### src/rtl/bf16_cmp_pkg.sv
// Shared BF16 compare types, op encoding and classification helpers.
package bf16_cmp_pkg;

  typedef struct packed {
    logic       sign;
    logic [7:0] exp;
    logic [6:0] man;
  } bf16_t;

  typedef enum logic [1:0] {
    OP_MAX = 2'd0,
    OP_MIN = 2'd1,
    OP_LT  = 2'd2,
    OP_EQ  = 2'd3
  } cmp_op_e;

  localparam logic [15:0] BF16_QNAN = 16'h7FC0;
  localparam logic [7:0]  EXP_ALL1  = 8'hFF;

  function automatic logic is_nan(input bf16_t x);
    return (x.exp == EXP_ALL1) && (x.man != 7'd0);
  endfunction

  function automatic logic is_zero(input bf16_t x);
    return (x.exp == 8'd0) && (x.man == 7'd0);
  endfunction

endpackage

### src/rtl/bf16_lane_cmp.sv
// One BF16 lane: classification/ordering of the incoming operands, and result
// select from the stage-1 registered operands and flags.
module bf16_lane_cmp
  import bf16_cmp_pkg::*;
(
  input  bf16_t       a,
  input  bf16_t       b,
  output logic        a_nan,
  output logic        b_nan,
  output logic        a_lt_b,
  output logic        a_eq_b,
  input  bf16_t       a_p1,
  input  bf16_t       b_p1,
  input  cmp_op_e     op_p1,
  input  logic        a_nan_p1,
  input  logic        b_nan_p1,
  input  logic        a_lt_b_p1,
  input  logic        a_eq_b_p1,
  output logic [15:0] res
);

  logic both_zero;
  logic b_lt_a;

  always_comb begin
    a_nan     = is_nan(a);
    b_nan     = is_nan(b);
    both_zero = is_zero(a) && is_zero(b);
    a_eq_b    = !a_nan && !b_nan && (both_zero || (a == b));
    // Negative operands order by inverted magnitude.
    if (a_nan || b_nan || both_zero) a_lt_b = 1'b0;
    else if (a.sign != b.sign)       a_lt_b = a.sign;
    else if (a.sign)                 a_lt_b = {a.exp, a.man} > {b.exp, b.man};
    else                             a_lt_b = {a.exp, a.man} < {b.exp, b.man};
  end

  // Ordering is total once NaNs are excluded, so b<a is the remaining case.
  assign b_lt_a = !a_lt_b_p1 && !a_eq_b_p1;

  always_comb begin
    res = a_p1;
    case (op_p1)
      OP_MAX: begin
        if (a_nan_p1 && b_nan_p1) res = BF16_QNAN;
        else if (a_nan_p1)        res = b_p1;
        else if (b_nan_p1)        res = a_p1;
        else if (a_lt_b_p1)       res = b_p1;
        else                      res = a_p1;
      end
      OP_MIN: begin
        if (a_nan_p1 && b_nan_p1) res = BF16_QNAN;
        else if (a_nan_p1)        res = b_p1;
        else if (b_nan_p1)        res = a_p1;
        else if (b_lt_a)          res = b_p1;
        else                      res = a_p1;
      end
      OP_LT:   res = {15'd0, a_lt_b_p1};
      OP_EQ:   res = {15'd0, a_eq_b_p1};
      default: res = a_p1;
    endcase
  end

endmodule

### src/rtl/bf16_vec_cmp_pipe.sv
// N-lane BF16 MAX/MIN/LT/EQ engine, 2-stage stallable valid/ready pipeline.
// Optional per-lane NaN flag output when BF16_CMP_NAN_FLAG_EN is defined.
module bf16_vec_cmp_pipe
  import bf16_cmp_pkg::*;
#(
  parameter int N     = 2,
  parameter int CNT_W = 16
) (
  input  logic              clk1,
  input  logic              rst1,
  input  logic [16*N-1:0]   a1,
  input  logic [16*N-1:0]   b1,
  input  logic [1:0]        op,
  input  logic              in_valid,
  output logic              in_ready,
  output logic [16*N-1:0]   c1,
  output logic              out_valid,
  input  logic              out_ready,
`ifdef BF16_CMP_NAN_FLAG_EN
  output logic [N-1:0]      nan_flag,
`endif
  output logic [CNT_W-1:0]  txn_cnt
);

  logic              vld_p1, vld_p2, adv1, adv2;
  logic [16*N-1:0]   a_p1, b_p1, res_p1, c_p2;
  cmp_op_e           op_p1;
  logic [N-1:0]      a_nan_p0, b_nan_p0, lt_p0, eq_p0;
  logic [N-1:0]      a_nan_p1, b_nan_p1, lt_p1, eq_p1;

  assign adv2     = !vld_p2 || out_ready;
  assign adv1     = !vld_p1 || adv2;
  assign in_ready = adv1;

  for (genvar i = 0; i < N; i++) begin : g_lane
    bf16_lane_cmp u_lane (
      .a         (a1[16*i +: 16]),
      .b         (b1[16*i +: 16]),
      .a_nan     (a_nan_p0[i]),
      .b_nan     (b_nan_p0[i]),
      .a_lt_b    (lt_p0[i]),
      .a_eq_b    (eq_p0[i]),
      .a_p1      (a_p1[16*i +: 16]),
      .b_p1      (b_p1[16*i +: 16]),
      .op_p1     (op_p1),
      .a_nan_p1  (a_nan_p1[i]),
      .b_nan_p1  (b_nan_p1[i]),
      .a_lt_b_p1 (lt_p1[i]),
      .a_eq_b_p1 (eq_p1[i]),
      .res       (res_p1[16*i +: 16])
    );
  end

  // Stage 1: operands, op and per-lane classification
  always_ff @(posedge clk1) begin
    if (rst1)      vld_p1 <= 1'b0;
    else if (adv1) vld_p1 <= in_valid;
  end

  always_ff @(posedge clk1) begin
    if (adv1 && in_valid) begin
      a_p1     <= a1;
      b_p1     <= b1;
      op_p1    <= cmp_op_e'(op);
      a_nan_p1 <= a_nan_p0;
      b_nan_p1 <= b_nan_p0;
      lt_p1    <= lt_p0;
      eq_p1    <= eq_p0;
    end
  end

  // Stage 2: selected result, held while downstream stalls
  always_ff @(posedge clk1) begin
    if (rst1) begin
      vld_p2 <= 1'b0;
      c_p2   <= '0;
    end else if (adv2) begin
      vld_p2 <= vld_p1;
      if (vld_p1) c_p2 <= res_p1;
    end
  end

`ifdef BF16_CMP_NAN_FLAG_EN
  logic [N-1:0] nan_p2;

  always_ff @(posedge clk1) begin
    if (rst1)                 nan_p2 <= '0;
    else if (adv2 && vld_p1)  nan_p2 <= a_nan_p1 | b_nan_p1;
  end

  assign nan_flag = nan_p2;
`endif

  always_ff @(posedge clk1) begin
    if (rst1)                        txn_cnt <= '0;
    else if (vld_p2 && out_ready)    txn_cnt <= txn_cnt + CNT_W'(1);
  end

  assign c1        = c_p2;
  assign out_valid = vld_p2;

endmodule

### config.mk
export PLATFORM = ihp-sg13g2
export DESIGN_NAME = bf16_vec_cmp_pipe
export DESIGN_NICKNAME = d
export VERILOG_FILES = /design/src/rtl/bf16_cmp_pkg.sv /design/src/rtl/bf16_lane_cmp.sv /design/src/rtl/bf16_vec_cmp_pipe.sv
export SDC_FILE = /design/constraint.sdc
export NUM_CORES = 1
export LEC_CHECK = 0
export BUFFER_PORTS_ARGS = -buffer_cell sg13g2_buf_2
export CELL_PAD_IN_SITES_DETAIL_PLACEMENT = 0
export CELL_PAD_IN_SITES_GLOBAL_PLACEMENT = 1
export CORE_ASPECT_RATIO = 0.8
export CORE_MARGIN = 20
export CORE_UTILIZATION = 41
export CTS_CLUSTER_DIAMETER = 40
export DETAILED_ROUTE_END_ITERATION = 16
export PLACE_DENSITY_LB_ADDON = 0.1
export SLEW_MARGIN = 15
export SYNTH_ARGS = -nofsm -noshare
export SYNTH_HDL_FRONTEND = slang
export SYNTH_SLANG_ARGS = --single-unit
### constraint.sdc
create_clock -name clk1 -period 1.35 [get_ports clk1]
set_clock_uncertainty 0.15 [all_clocks]
set_input_delay 0.135 -clock clk1 [delete_from_list [all_inputs] [get_ports clk1]]
set_output_delay 0.135 -clock clk1 [all_outputs]
set_load 0.01 [all_outputs]
==> impl_metrics.yaml, run 1 <==
critical_path:
  slowest_delay_ns: 0.39
  arrival_ns: 1.42
  cp-end-kind: "register"
  rrSetupSlack_ns: 0.04
  cp_cell_sequence: "dlygate4sd3_1 -> buf_8 -> nand2b_1 -> a221oi_1 -> o21ai_1 -> a221oi_1 -> a221oi_1 -> nor4_2"
  crit_required_ns: 1.42
  worst_r2r_path_depth: 7
  worstReg2RegStart: "op_p1[0]"
  start_kind: "input pin"
  crit_path_max_fanout: 5
  crit_top_cell: "a221oi_1"
  reg2reg_to: "c1[16]"
  crit_type: "input pin to register"
  crit_slowest_cell: "dlygate4sd3_1"
timing:
  hold_viol: 0
  drv_slew: 0
  rsz0062_at_grt: "yes"
  tns_ns: 0
  whs_ns: 0.0138
  slew_headroom_pct: 91.5
  fin_crit_sh_pct: 99.5
  drv_fanout: 1
  fmax_mhz: 745
  finalCriticalPeriod_ns: 1.34
  setup_violations: 0
  worst_pin_slew_ns: 0.212
hold_path:
  holdPathStages: 6
  min_from: "b1[25]"
  holdPathEnd: "b_nan_p1[1]"
  min_path_type: "input pin to register"
grt:
  grt_pass1_wl_um: 42600
  grt_max_degree: 17
  track_usage_pct: 8.39
  grt_overflow: 0
  grt_antenna_before_repair: 0
  first_global_vias: 6384
detailed_routing:
  routed_wl_um: 27500
  drtPass1Iterations: 4
  via_count: 6004
  postRouteAntennaNets: 0
  avgViaCountPerCell: 5.46
  drt_iter0_drc: 245
  drc_errors: 0
  wl_per_cell_um: 25.0
logic_synthesis:
  synth_area_leader_cell: "dfrbpq_1"
  ys_types: 33
  yosysWarnings: 1
  yosysTopAreaCellShare_pct: 51.5
  synthesis.area_um2: 11800
  ys_seq_elements: 124
  ys.flop_type: "dfrbpq_1"
  synth_cells: 660
  syn_avg_cell_area_um2: 17.9
  synth_area_leaders: "dfrbpq_1, mux2_1, nor2_1"
  ys_seq_area_share_pct: 51.5
clock_tree:
  insertion_delay_ns: 0.37
  clock_sinks: 124
  cts-root-buf: "buf_8"
  cts_max_level: 5
  path_clk_slew_ns: 0.02
  clk_path_buf_depth: 3
  tritoncts: "done"
  cts_buffers: 49
power:
  total_power_uw: 11500
  peakVddDrop_mv: 15.0
  power.density_nw_per_um2: 665
  p_leak_uw: 0.791
run_status:
  status: "finished with violations"
  violations: "fanout limit"
finish:
  n_fill_cell: 1431
  nets: 1167
  drive_gt1_share_pct: 21.1
  antenna_cells: 0
  area_growth_syn_to_layout_pct: 47.0
die:
  top_level_ports: 120
  core_area_um2: 27900
  die_area_um2: 44000
  start_util_pct: 42.3
  tap_cells: 0
  rows: 39
  die_w_um: 230
  die_h_um: 192
placed_design:
  finalWeightedCongestion: 0.529
  port_buffers: 119
  dp_hpwl_um: 20400
run:
  maxCapViolCount: 0
==> state kept, by name, summed over array words and instances (netlist names) <==
signal,count
a_p1,32
b_p1,32
c1,32
txn_cnt,16
a_nan_p1,2
b_nan_p1,2
eq_p1,2
lt_p1,2
op_p1,2
out_valid,1
vld_p1,1
==> worst max-delay path by stage <==
stage                          start     endpoint
after floorplan           txn_cnt[1]  txn_cnt[15]
after global placement      op_p1[0]       c1[21]
after detailed placement      a1[30]     lt_p1[1]
after CTS                  out_valid  txn_cnt[15]
after global routing        lt_p1[1]       c1[22]
final                         b1[17]     lt_p1[1]
==> synth_stat cells (20+ instances only) <==
cell type,count
nand4_1,23
buf_2,20
inv_1,26
xnor2_1,26
a22oi_1,31
nand2_1,49
o21ai_1,35
nor3_1,27
nor2_1,55
mux2_1,67
dfrbpq_1,124
nand2b_1,23
==> timing repair <==
action / 4_1_cts / 5_1_grt
endpoints found under the setup margin: 12 / 43
hold endpoints to repair: 85 / 1
setup buffers: 3 / 16
resized for setup: 1 / 36
hold buffers: 72 / 1
pin swaps: 3 / 37
==> worst max-delay path, delay by kind of cell <==
family,cells,cell delay [ns]
AO/OA/AOI/OAI,4,0.59
buffers and inverters,2,0.48
AND/OR/NAND/NOR,2,0.21
==> cell usage in the layout, fill, tap and decap left out, types with 11 or more instances in the layout <==
cell           instances
dfrbpq_1             119
buf_1                 83
buf_16                16
buf_4                 11
nand4_1               23
a22oi_1               31
buf_2                126
buf_8                 47
tiehi                124
nor3_1                25
nor2_1                51
a21oi_1               16
dlygate4sd3_1         67
o21ai_1               35
or2_1                 16
mux2_1                67
nand2_1               48
xor2_1                13
a221oi_1              16
inv_1                 29
xnor2_1               26
nand2b_1              23
nor2b_1               16
==> layer usage <==
layer	wire (um)	global-route usage [%]	part of all wire (%)	vias up
Metal3	12400	13.9	45	137
Metal1	-	-	-	3190
Metal5	0	0	0	-
Metal2	14200	20.2	52	2677
Metal4	846	0.0999	3.1	0
==> power by group <==
part / internal, uW / switching, uW
clock: 3520 / 1420
sequential: 5270 / 101
combinational: 674 / 548
==> cell type report <==
class,instances,area (um^2),area share (%)
sequential,124,6080,35.1
multi-input combinational,467,5300,30.5
timing repair buffer,305,3390,19.6
clock buffer,50,1510,8.71
tie,124,900,5.19
inverter,26,143,0.826
clock inverter,4,21.8,0.125
==> per-stage QoR <==
step	area (um^2)	util, %	setup WS (ns)	instances
3_3_place_gp	14300	51.4	-0.0369	960
6_report	17400	62.2	0.00719	1100
5_1_grt	17400	62.2	-0.0452	1100
3_5_place_dp	14300	51.4	-0.0835	960
4_1_cts	17100	61.2	0.00162	1089
2_1_floorplan	12700	-	0.0190	783
==> kinds of logic after synthesis <==
logic type             after synthesis  synth area share, %
multiplexers                        67                 10.3
AND/OR/NAND/NOR                    258                 19.7
AO/OA/AOI/OAI                      103                 9.22
other                                1               0.0615
buffers and inverters               68                 4.46
XOR/XNOR                            39                 4.80
flip-flops                         124                 51.5
(Power assumes the default switching activity.)
==> run 2, diff against run 1 <==
==> constraint.sdc (replaced) <==
create_clock -name clk1 -period 1.35 [get_ports clk1]
set_clock_uncertainty 0.15 [all_clocks]
set_input_delay 0.0675 -clock clk1 [delete_from_list [all_inputs] [get_ports clk1]]
set_output_delay 0.0675 -clock clk1 [all_outputs]
set_load 0.01 [all_outputs]
==> impl_metrics.yaml, run 2 (synthesis gave the netlist of run 1 again) <==
run_status:
  status: "finished with violations"
  violations: "fanout limit, setup timing"
die:
  die_h_um: 192
  die_area_um2: 44000
  core_area_um2: 27900
  start_util_pct: 42.3
  rows: 39
  top_level_ports: 120
  die_w_um: 230
  tap_cells: 0
placed_design:
  dp_hpwl_um: 20100
  finalWeightedCongestion: 0.530
  port_buffers: 119
  place_area_um2: 14100
detailed_routing:
  drtPass1Iterations: 5
  avgViaCountPerCell: 5.49
  routed_wl_um: 26700
  route.metal4.wl_um: 552
  wl_metal2_um: 13700
  wl_per_cell_um: 25.1
  drt_iter0_drc: 308
  dr_wl_metal3_um: 12500
  via_count: 5841
  postRouteAntennaNets: 0
  drc_errors: 0
finish:
  layout_commonest_cell: "buf_2"
  fin_area_um2: 16900
  antenna_cells: 0
  area_growth_syn_to_layout_pct: 43.5
  final_util_pct: 60.8
  drive_gt1_share_pct: 21.5
  nets: 1131
  final_cell_mix: "buf_2, tiehi, dfrbpq_1, dlygate4sd3_1, mux2_1"
critical_path:
  start_kind: "input pin"
  crit_path_max_fanout: 3
  slowest_delay_ns: 0.40
  arrival_ns: 1.46
  cp_cell_sequence: "dlygate4sd3_1 -> buf_2 -> nand2b_1 -> a221oi_1 -> o21ai_1 -> a221oi_1 -> a221oi_1 -> nor4_2"
  crit_type: "input pin to register"
  crit_top_cell: "a221oi_1"
  cp-end-kind: "register"
  crit_slowest_cell: "dlygate4sd3_1"
  crit_required_ns: 1.42
clock_tree:
  cts-root-buf: "buf_8"
  tritoncts: "done"
  clk_path_buf_depth: 3
  clock_sinks: 124
  cts_max_level: 5
  insertion_delay_ns: 0.37
  path_clk_slew_ns: 0.02
  cts_buffers: 49
timing:
  fin_crit_sh_pct: 102
  drv_fanout: 1
  finalCriticalPeriod_ns: 1.38
  tns_ns: -0.0331
  worst_pin_slew_ns: 0.237
  finalWorstSetupSlack_ns: -0.0331
  fmax_mhz: 723
  whs_ns: 0.0246
  rsz0062_at_grt: "yes"
  hold_viol: 0
  setup_violations: 1
  drv_slew: 0
  slew_headroom_pct: 90.6
grt:
  grt_pass1_wl_um: 41100
  first_global_vias: 6278
  track_usage_pct: 8.04
  grt_overflow: 0
  grt_antenna_before_repair: 0
  grt_max_degree: 17
run:
  maxCapViolCount: 0
power:
  peakVddDrop_mv: 8.56
  total_power_uw: 11500
  power.density_nw_per_um2: 677
  p_leak_uw: 0.816
hold_path:
  min_path_type: "input pin to register"
[run 2: changes by cell type in the layout (fill, tap and decap cells not counted), sizes merged]
cell / delta
dlygate4sd2: -5
buf: -33
dlygate4sd3: +2
[run 2: metal layers]
layer | share of wire [%] | track usage, % | up-vias
Metal3 | 47 | 13.9 | 101
Metal2 | 51 | 18.6 | 2632
Metal4 | 2.1 | 0.120 | 0
Metal5 | 0 | 0 | -
Metal1 | - | - | 3108
[run 2: worst paths after layout]
path | to | from | slack, ns | cells past startpoint
worst max-delay path | lt_p1[1] | a1[17] | -0.03 | 8
worst min-delay path | eq_p1[1] | a1[29] | 0.02 | 6
worst max register to register | txn_cnt[15] | out_valid | 0.02 | 7
worst min register to register | a_p1[20] | a_p1[20] | 0.13 | 2
[run 2: area by class of cell]
cell class / instances / area, um^2
Fill cell: 1427 / 10900
Sequential cell: 124 / 6080
Multi-Input combinational cell: 467 / 5310
Timing Repair Buffer: 269 / 2980
Clock buffer: 50 / 1510
Tie cell: 124 / 900
Inverter: 26 / 142
Clock inverter: 4 / 21.8
[run 2: power breakdown]
part	internal (uW)	switching [uW]	total, uW
clock network	3520	1400	4920
registers	5270	103	5370
logic	632	534	1170
[run 2: per-stage QoR]
| step | setup WS (ns) | cells |
|---|---|---|
| global route | -0.0357 | 1064 |
| global placement | 0.00244 | 934 |
| floorplan | 0.0190 | 783 |
| detailed placement | -0.0264 | 934 |
| CTS | 0.00127 | 1058 |
| finish | -0.0331 | 1064 |
[run 2: critical path: cells and delay by family]
kind                   cells  cell delay (ns)
AO/OA/AOI/OAI              4             0.65
buffers and inverters      2             0.51
AND/OR/NAND/NOR            2             0.24
[run 2: timing repair]
action | in CTS | in global routing
endpoints found under the setup margin | 9 | 59
pin swaps | 3 | 25
gates resized for setup | 2 | 27
hold buffers | 69 | 0
hold endpoints to repair | 98 | 0
setup buffers | 1 | 8
==> run 3, diff against run 2 <==
- ABC_AREA: unset -> 1
- CORE_UTILIZATION: 41 -> 40
==> impl_metrics.yaml, run 3 <==
run_status:
  status: "finished with violations"
  violations: "hold timing, fanout limit, setup timing"
grt:
  grt_antenna_before_repair: 0
  track_usage_pct: 8.49
  grt_pass1_wl_um: 42900
  first_global_vias: 6803
  grt_max_degree: 17
  grt_overflow: 0
placed_design:
  port_buffers: 119
  pre_cts_slack_ns: -0.115
  dp_hpwl_um: 20400
  finalWeightedCongestion: 0.518
timing:
  drv_fanout: 1
  finalCriticalPeriod_ns: 1.46
  slew_headroom_pct: 90.5
  worst_pin_slew_ns: 0.239
  setup_violations: 6
  fmax_mhz: 683
  whs_ns: -0.0140
  tns_ns: -0.404
  hold_viol: 3
  rsz0062_at_grt: "yes"
  drv_slew: 0
  finalWorstSetupSlack_ns: -0.113
  fin_crit_sh_pct: 108
critical_path:
  start_kind: "register"
  reg2reg_to: "txn_cnt[13]"
  crit_type: "register to register"
  cp-end-kind: "register"
  worst_r2r_path_depth: 16
  worstReg2RegStart: "out_valid"
  rrSetupSlack_ns: -0.11
  arrival_ns: 1.55
  crit_path_max_fanout: 3
  crit_required_ns: 1.43
finish:
  register_area_um2: 6080
  antenna_cells: 0
  n_fill_cell: 1487
  layout_commonest_cell: "nand2_1"
  drive_gt1_share_pct: 22.3
  area_growth_syn_to_layout_pct: 52.5
  multi_input_area_um2: 4740
  nets: 1316
  final_cell_mix: "nand2_1, buf_2, tiehi, dfrbpq_1, o21ai_1"
die:
  tap_cells: 0
  top_level_ports: 120
  rows: 39
  die_w_um: 228
  core_area_um2: 27700
  start_util_pct: 41.0
  die_area_um2: 43600
  die_h_um: 191
hold_path:
  holdPathStages: 4
  holdPathEnd: "b_p1[22]"
  min_from: "b1[22]"
  min_path_type: "input pin to register"
logic_synthesis:
  ys_seq_elements: 124
  yosys-top-cells-count: "nand2_1, dfrbpq_1, o21ai_1"
  synthesis.area_um2: 11400
  synth_area_leader_cell: "dfrbpq_1"
  synth_area_leaders: "dfrbpq_1, nand2_1, o21ai_1"
  ys_seq_area_share_pct: 53.4
  syn_avg_cell_area_um2: 14.7
  ys.flop_type: "dfrbpq_1"
  synth.most_common_cell: "nand2_1"
  ys_types: 25
  synth_cells: 776
  yosysTopAreaCellShare_pct: 53.4
  yosysWarnings: 1
clock_tree:
  clk_path_buf_depth: 3
  cts-root-buf: "buf_8"
  cts_max_level: 5
  insertion_delay_ns: 0.37
  clock_sinks: 124
  cts_buffers: 49
  path_clk_slew_ns: 0.02
  tritoncts: "done"
power:
  peakVddDrop_mv: 13.3
  p_leak_uw: 0.766
  power.density_nw_per_um2: 651
run:
  maxCapViolCount: 0
detailed_routing:
  via_count: 6415
  avgViaCountPerCell: 5.14
  wl_per_cell_um: 22.2
  drc_errors: 0
  drtPass1Iterations: 4
  postRouteAntennaNets: 0
  drt_iter0_drc: 249
  routed_wl_um: 27700
run 3: changes by cell type in the layout (fill, tap and decap cells not counted), moves of 22 or more:
| cell | delta |
|---|---|
| buf_1 | +42 |
| mux2_1 | -65 |
| inv_1 | +58 |
| o21ai_1 | +78 |
| xnor2_1 | -26 |
| nand2_2 | +22 |
| nand2_1 | +109 |
| a21oi_1 | +39 |
run 3: metrics by stage:
stage / area (um^2) / cells / power [uW] / hold slack (ns) / utilization (%)
4_1_cts: 17100 / 1259 / 11300 / 0.000716 / 61.7
6_report: 17300 / 1249 / 11300 / -0.0140 / 62.5
3_5_place_dp: 14200 / 1109 / 6210 / 0.0726 / 51.1
3_3_place_gp: 14200 / 1108 / 6200 / 0.0706 / 51.1
2_1_floorplan: 12300 / 899 / 5810 / 0.0316 / -
5_1_grt: 17300 / 1249 / 11700 / 0.00328 / 62.5
run 3: worst max-delay path: stages, from the launching register on:
cell	delay, ns
dfrbpq_2	0.18
nand2_2	0.06
nor2_2	0.07
nand2_2	0.06
nor2b_2	0.06
nand2_2	0.06
nor2b_2	0.06
nand2_2	0.06
nor2b_2	0.06
nand2_2	0.06
nor2b_2	0.06
nand2_2	0.06
nor2b_2	0.08
nand2_2	0.08
inv_2	0.05
nor2_1	0.03
nor3_1	0.07
run 3: power breakdown:
| group | internal (uW) | switching [uW] |
|---|---|---|
| Combinational | 467 | 542 |
| Clock | 3520 | 1420 |
| Sequential | 5250 | 92.7 |
| Total | 9240 | 2050 |
run 3: layer usage:
metal,GRT usage (%),routed length [um],vias up
Metal1,-,-,3497
Metal2,20.2,14700,2838
Metal3,14.3,12600,76
Metal4,0.131,384,4
Metal5,0,22,-
run 3: final cells by class:
class                           instances  share of cell area [%]
Clock buffer                           50                    8.72
Inverter                              102                    3.41
Tie cell                              124                    5.19
Timing Repair Buffer                  326                    20.2
Clock inverter                          4                   0.126
Multi-Input combinational cell        519                    27.3
Sequential cell                       124                    35.1
run 3: cell families after synthesis:
logic type / share of synthesized area (%)
other cells: 0.0638
simple gates: 23.0
xor+xnor: 0.255
mux: 0.319
compound gates: 16.1
buf+inv: 6.82
flops: 53.4
run 3: what timing repair did:
action | 4_1_cts | 5_1_grt
hold buffers | 74 | 11
resized for setup | 9 | 85
endpoints found under the hold margin | 94 | 11
pin swaps | 4 | 35
setup buffers | 22 | 15
endpoints found under the setup margin | 30 | 75
run 3: worst max path at each step:
stage | from | to | slack, ns | cells past startpoint
finish | out_valid | txn_cnt[13] | -0.11 | 16
global route | out_valid | txn_cnt[13] | -0.23 | 16
CTS | out_valid | txn_cnt[13] | -0.12 | 16
detailed placement | out_valid | a_p1[14] | -0.12 | 10
global placement | txn_cnt[1] | txn_cnt[15] | -0.08 | 16
floorplan | out_valid | txn_cnt[15] | -0.13 | 16
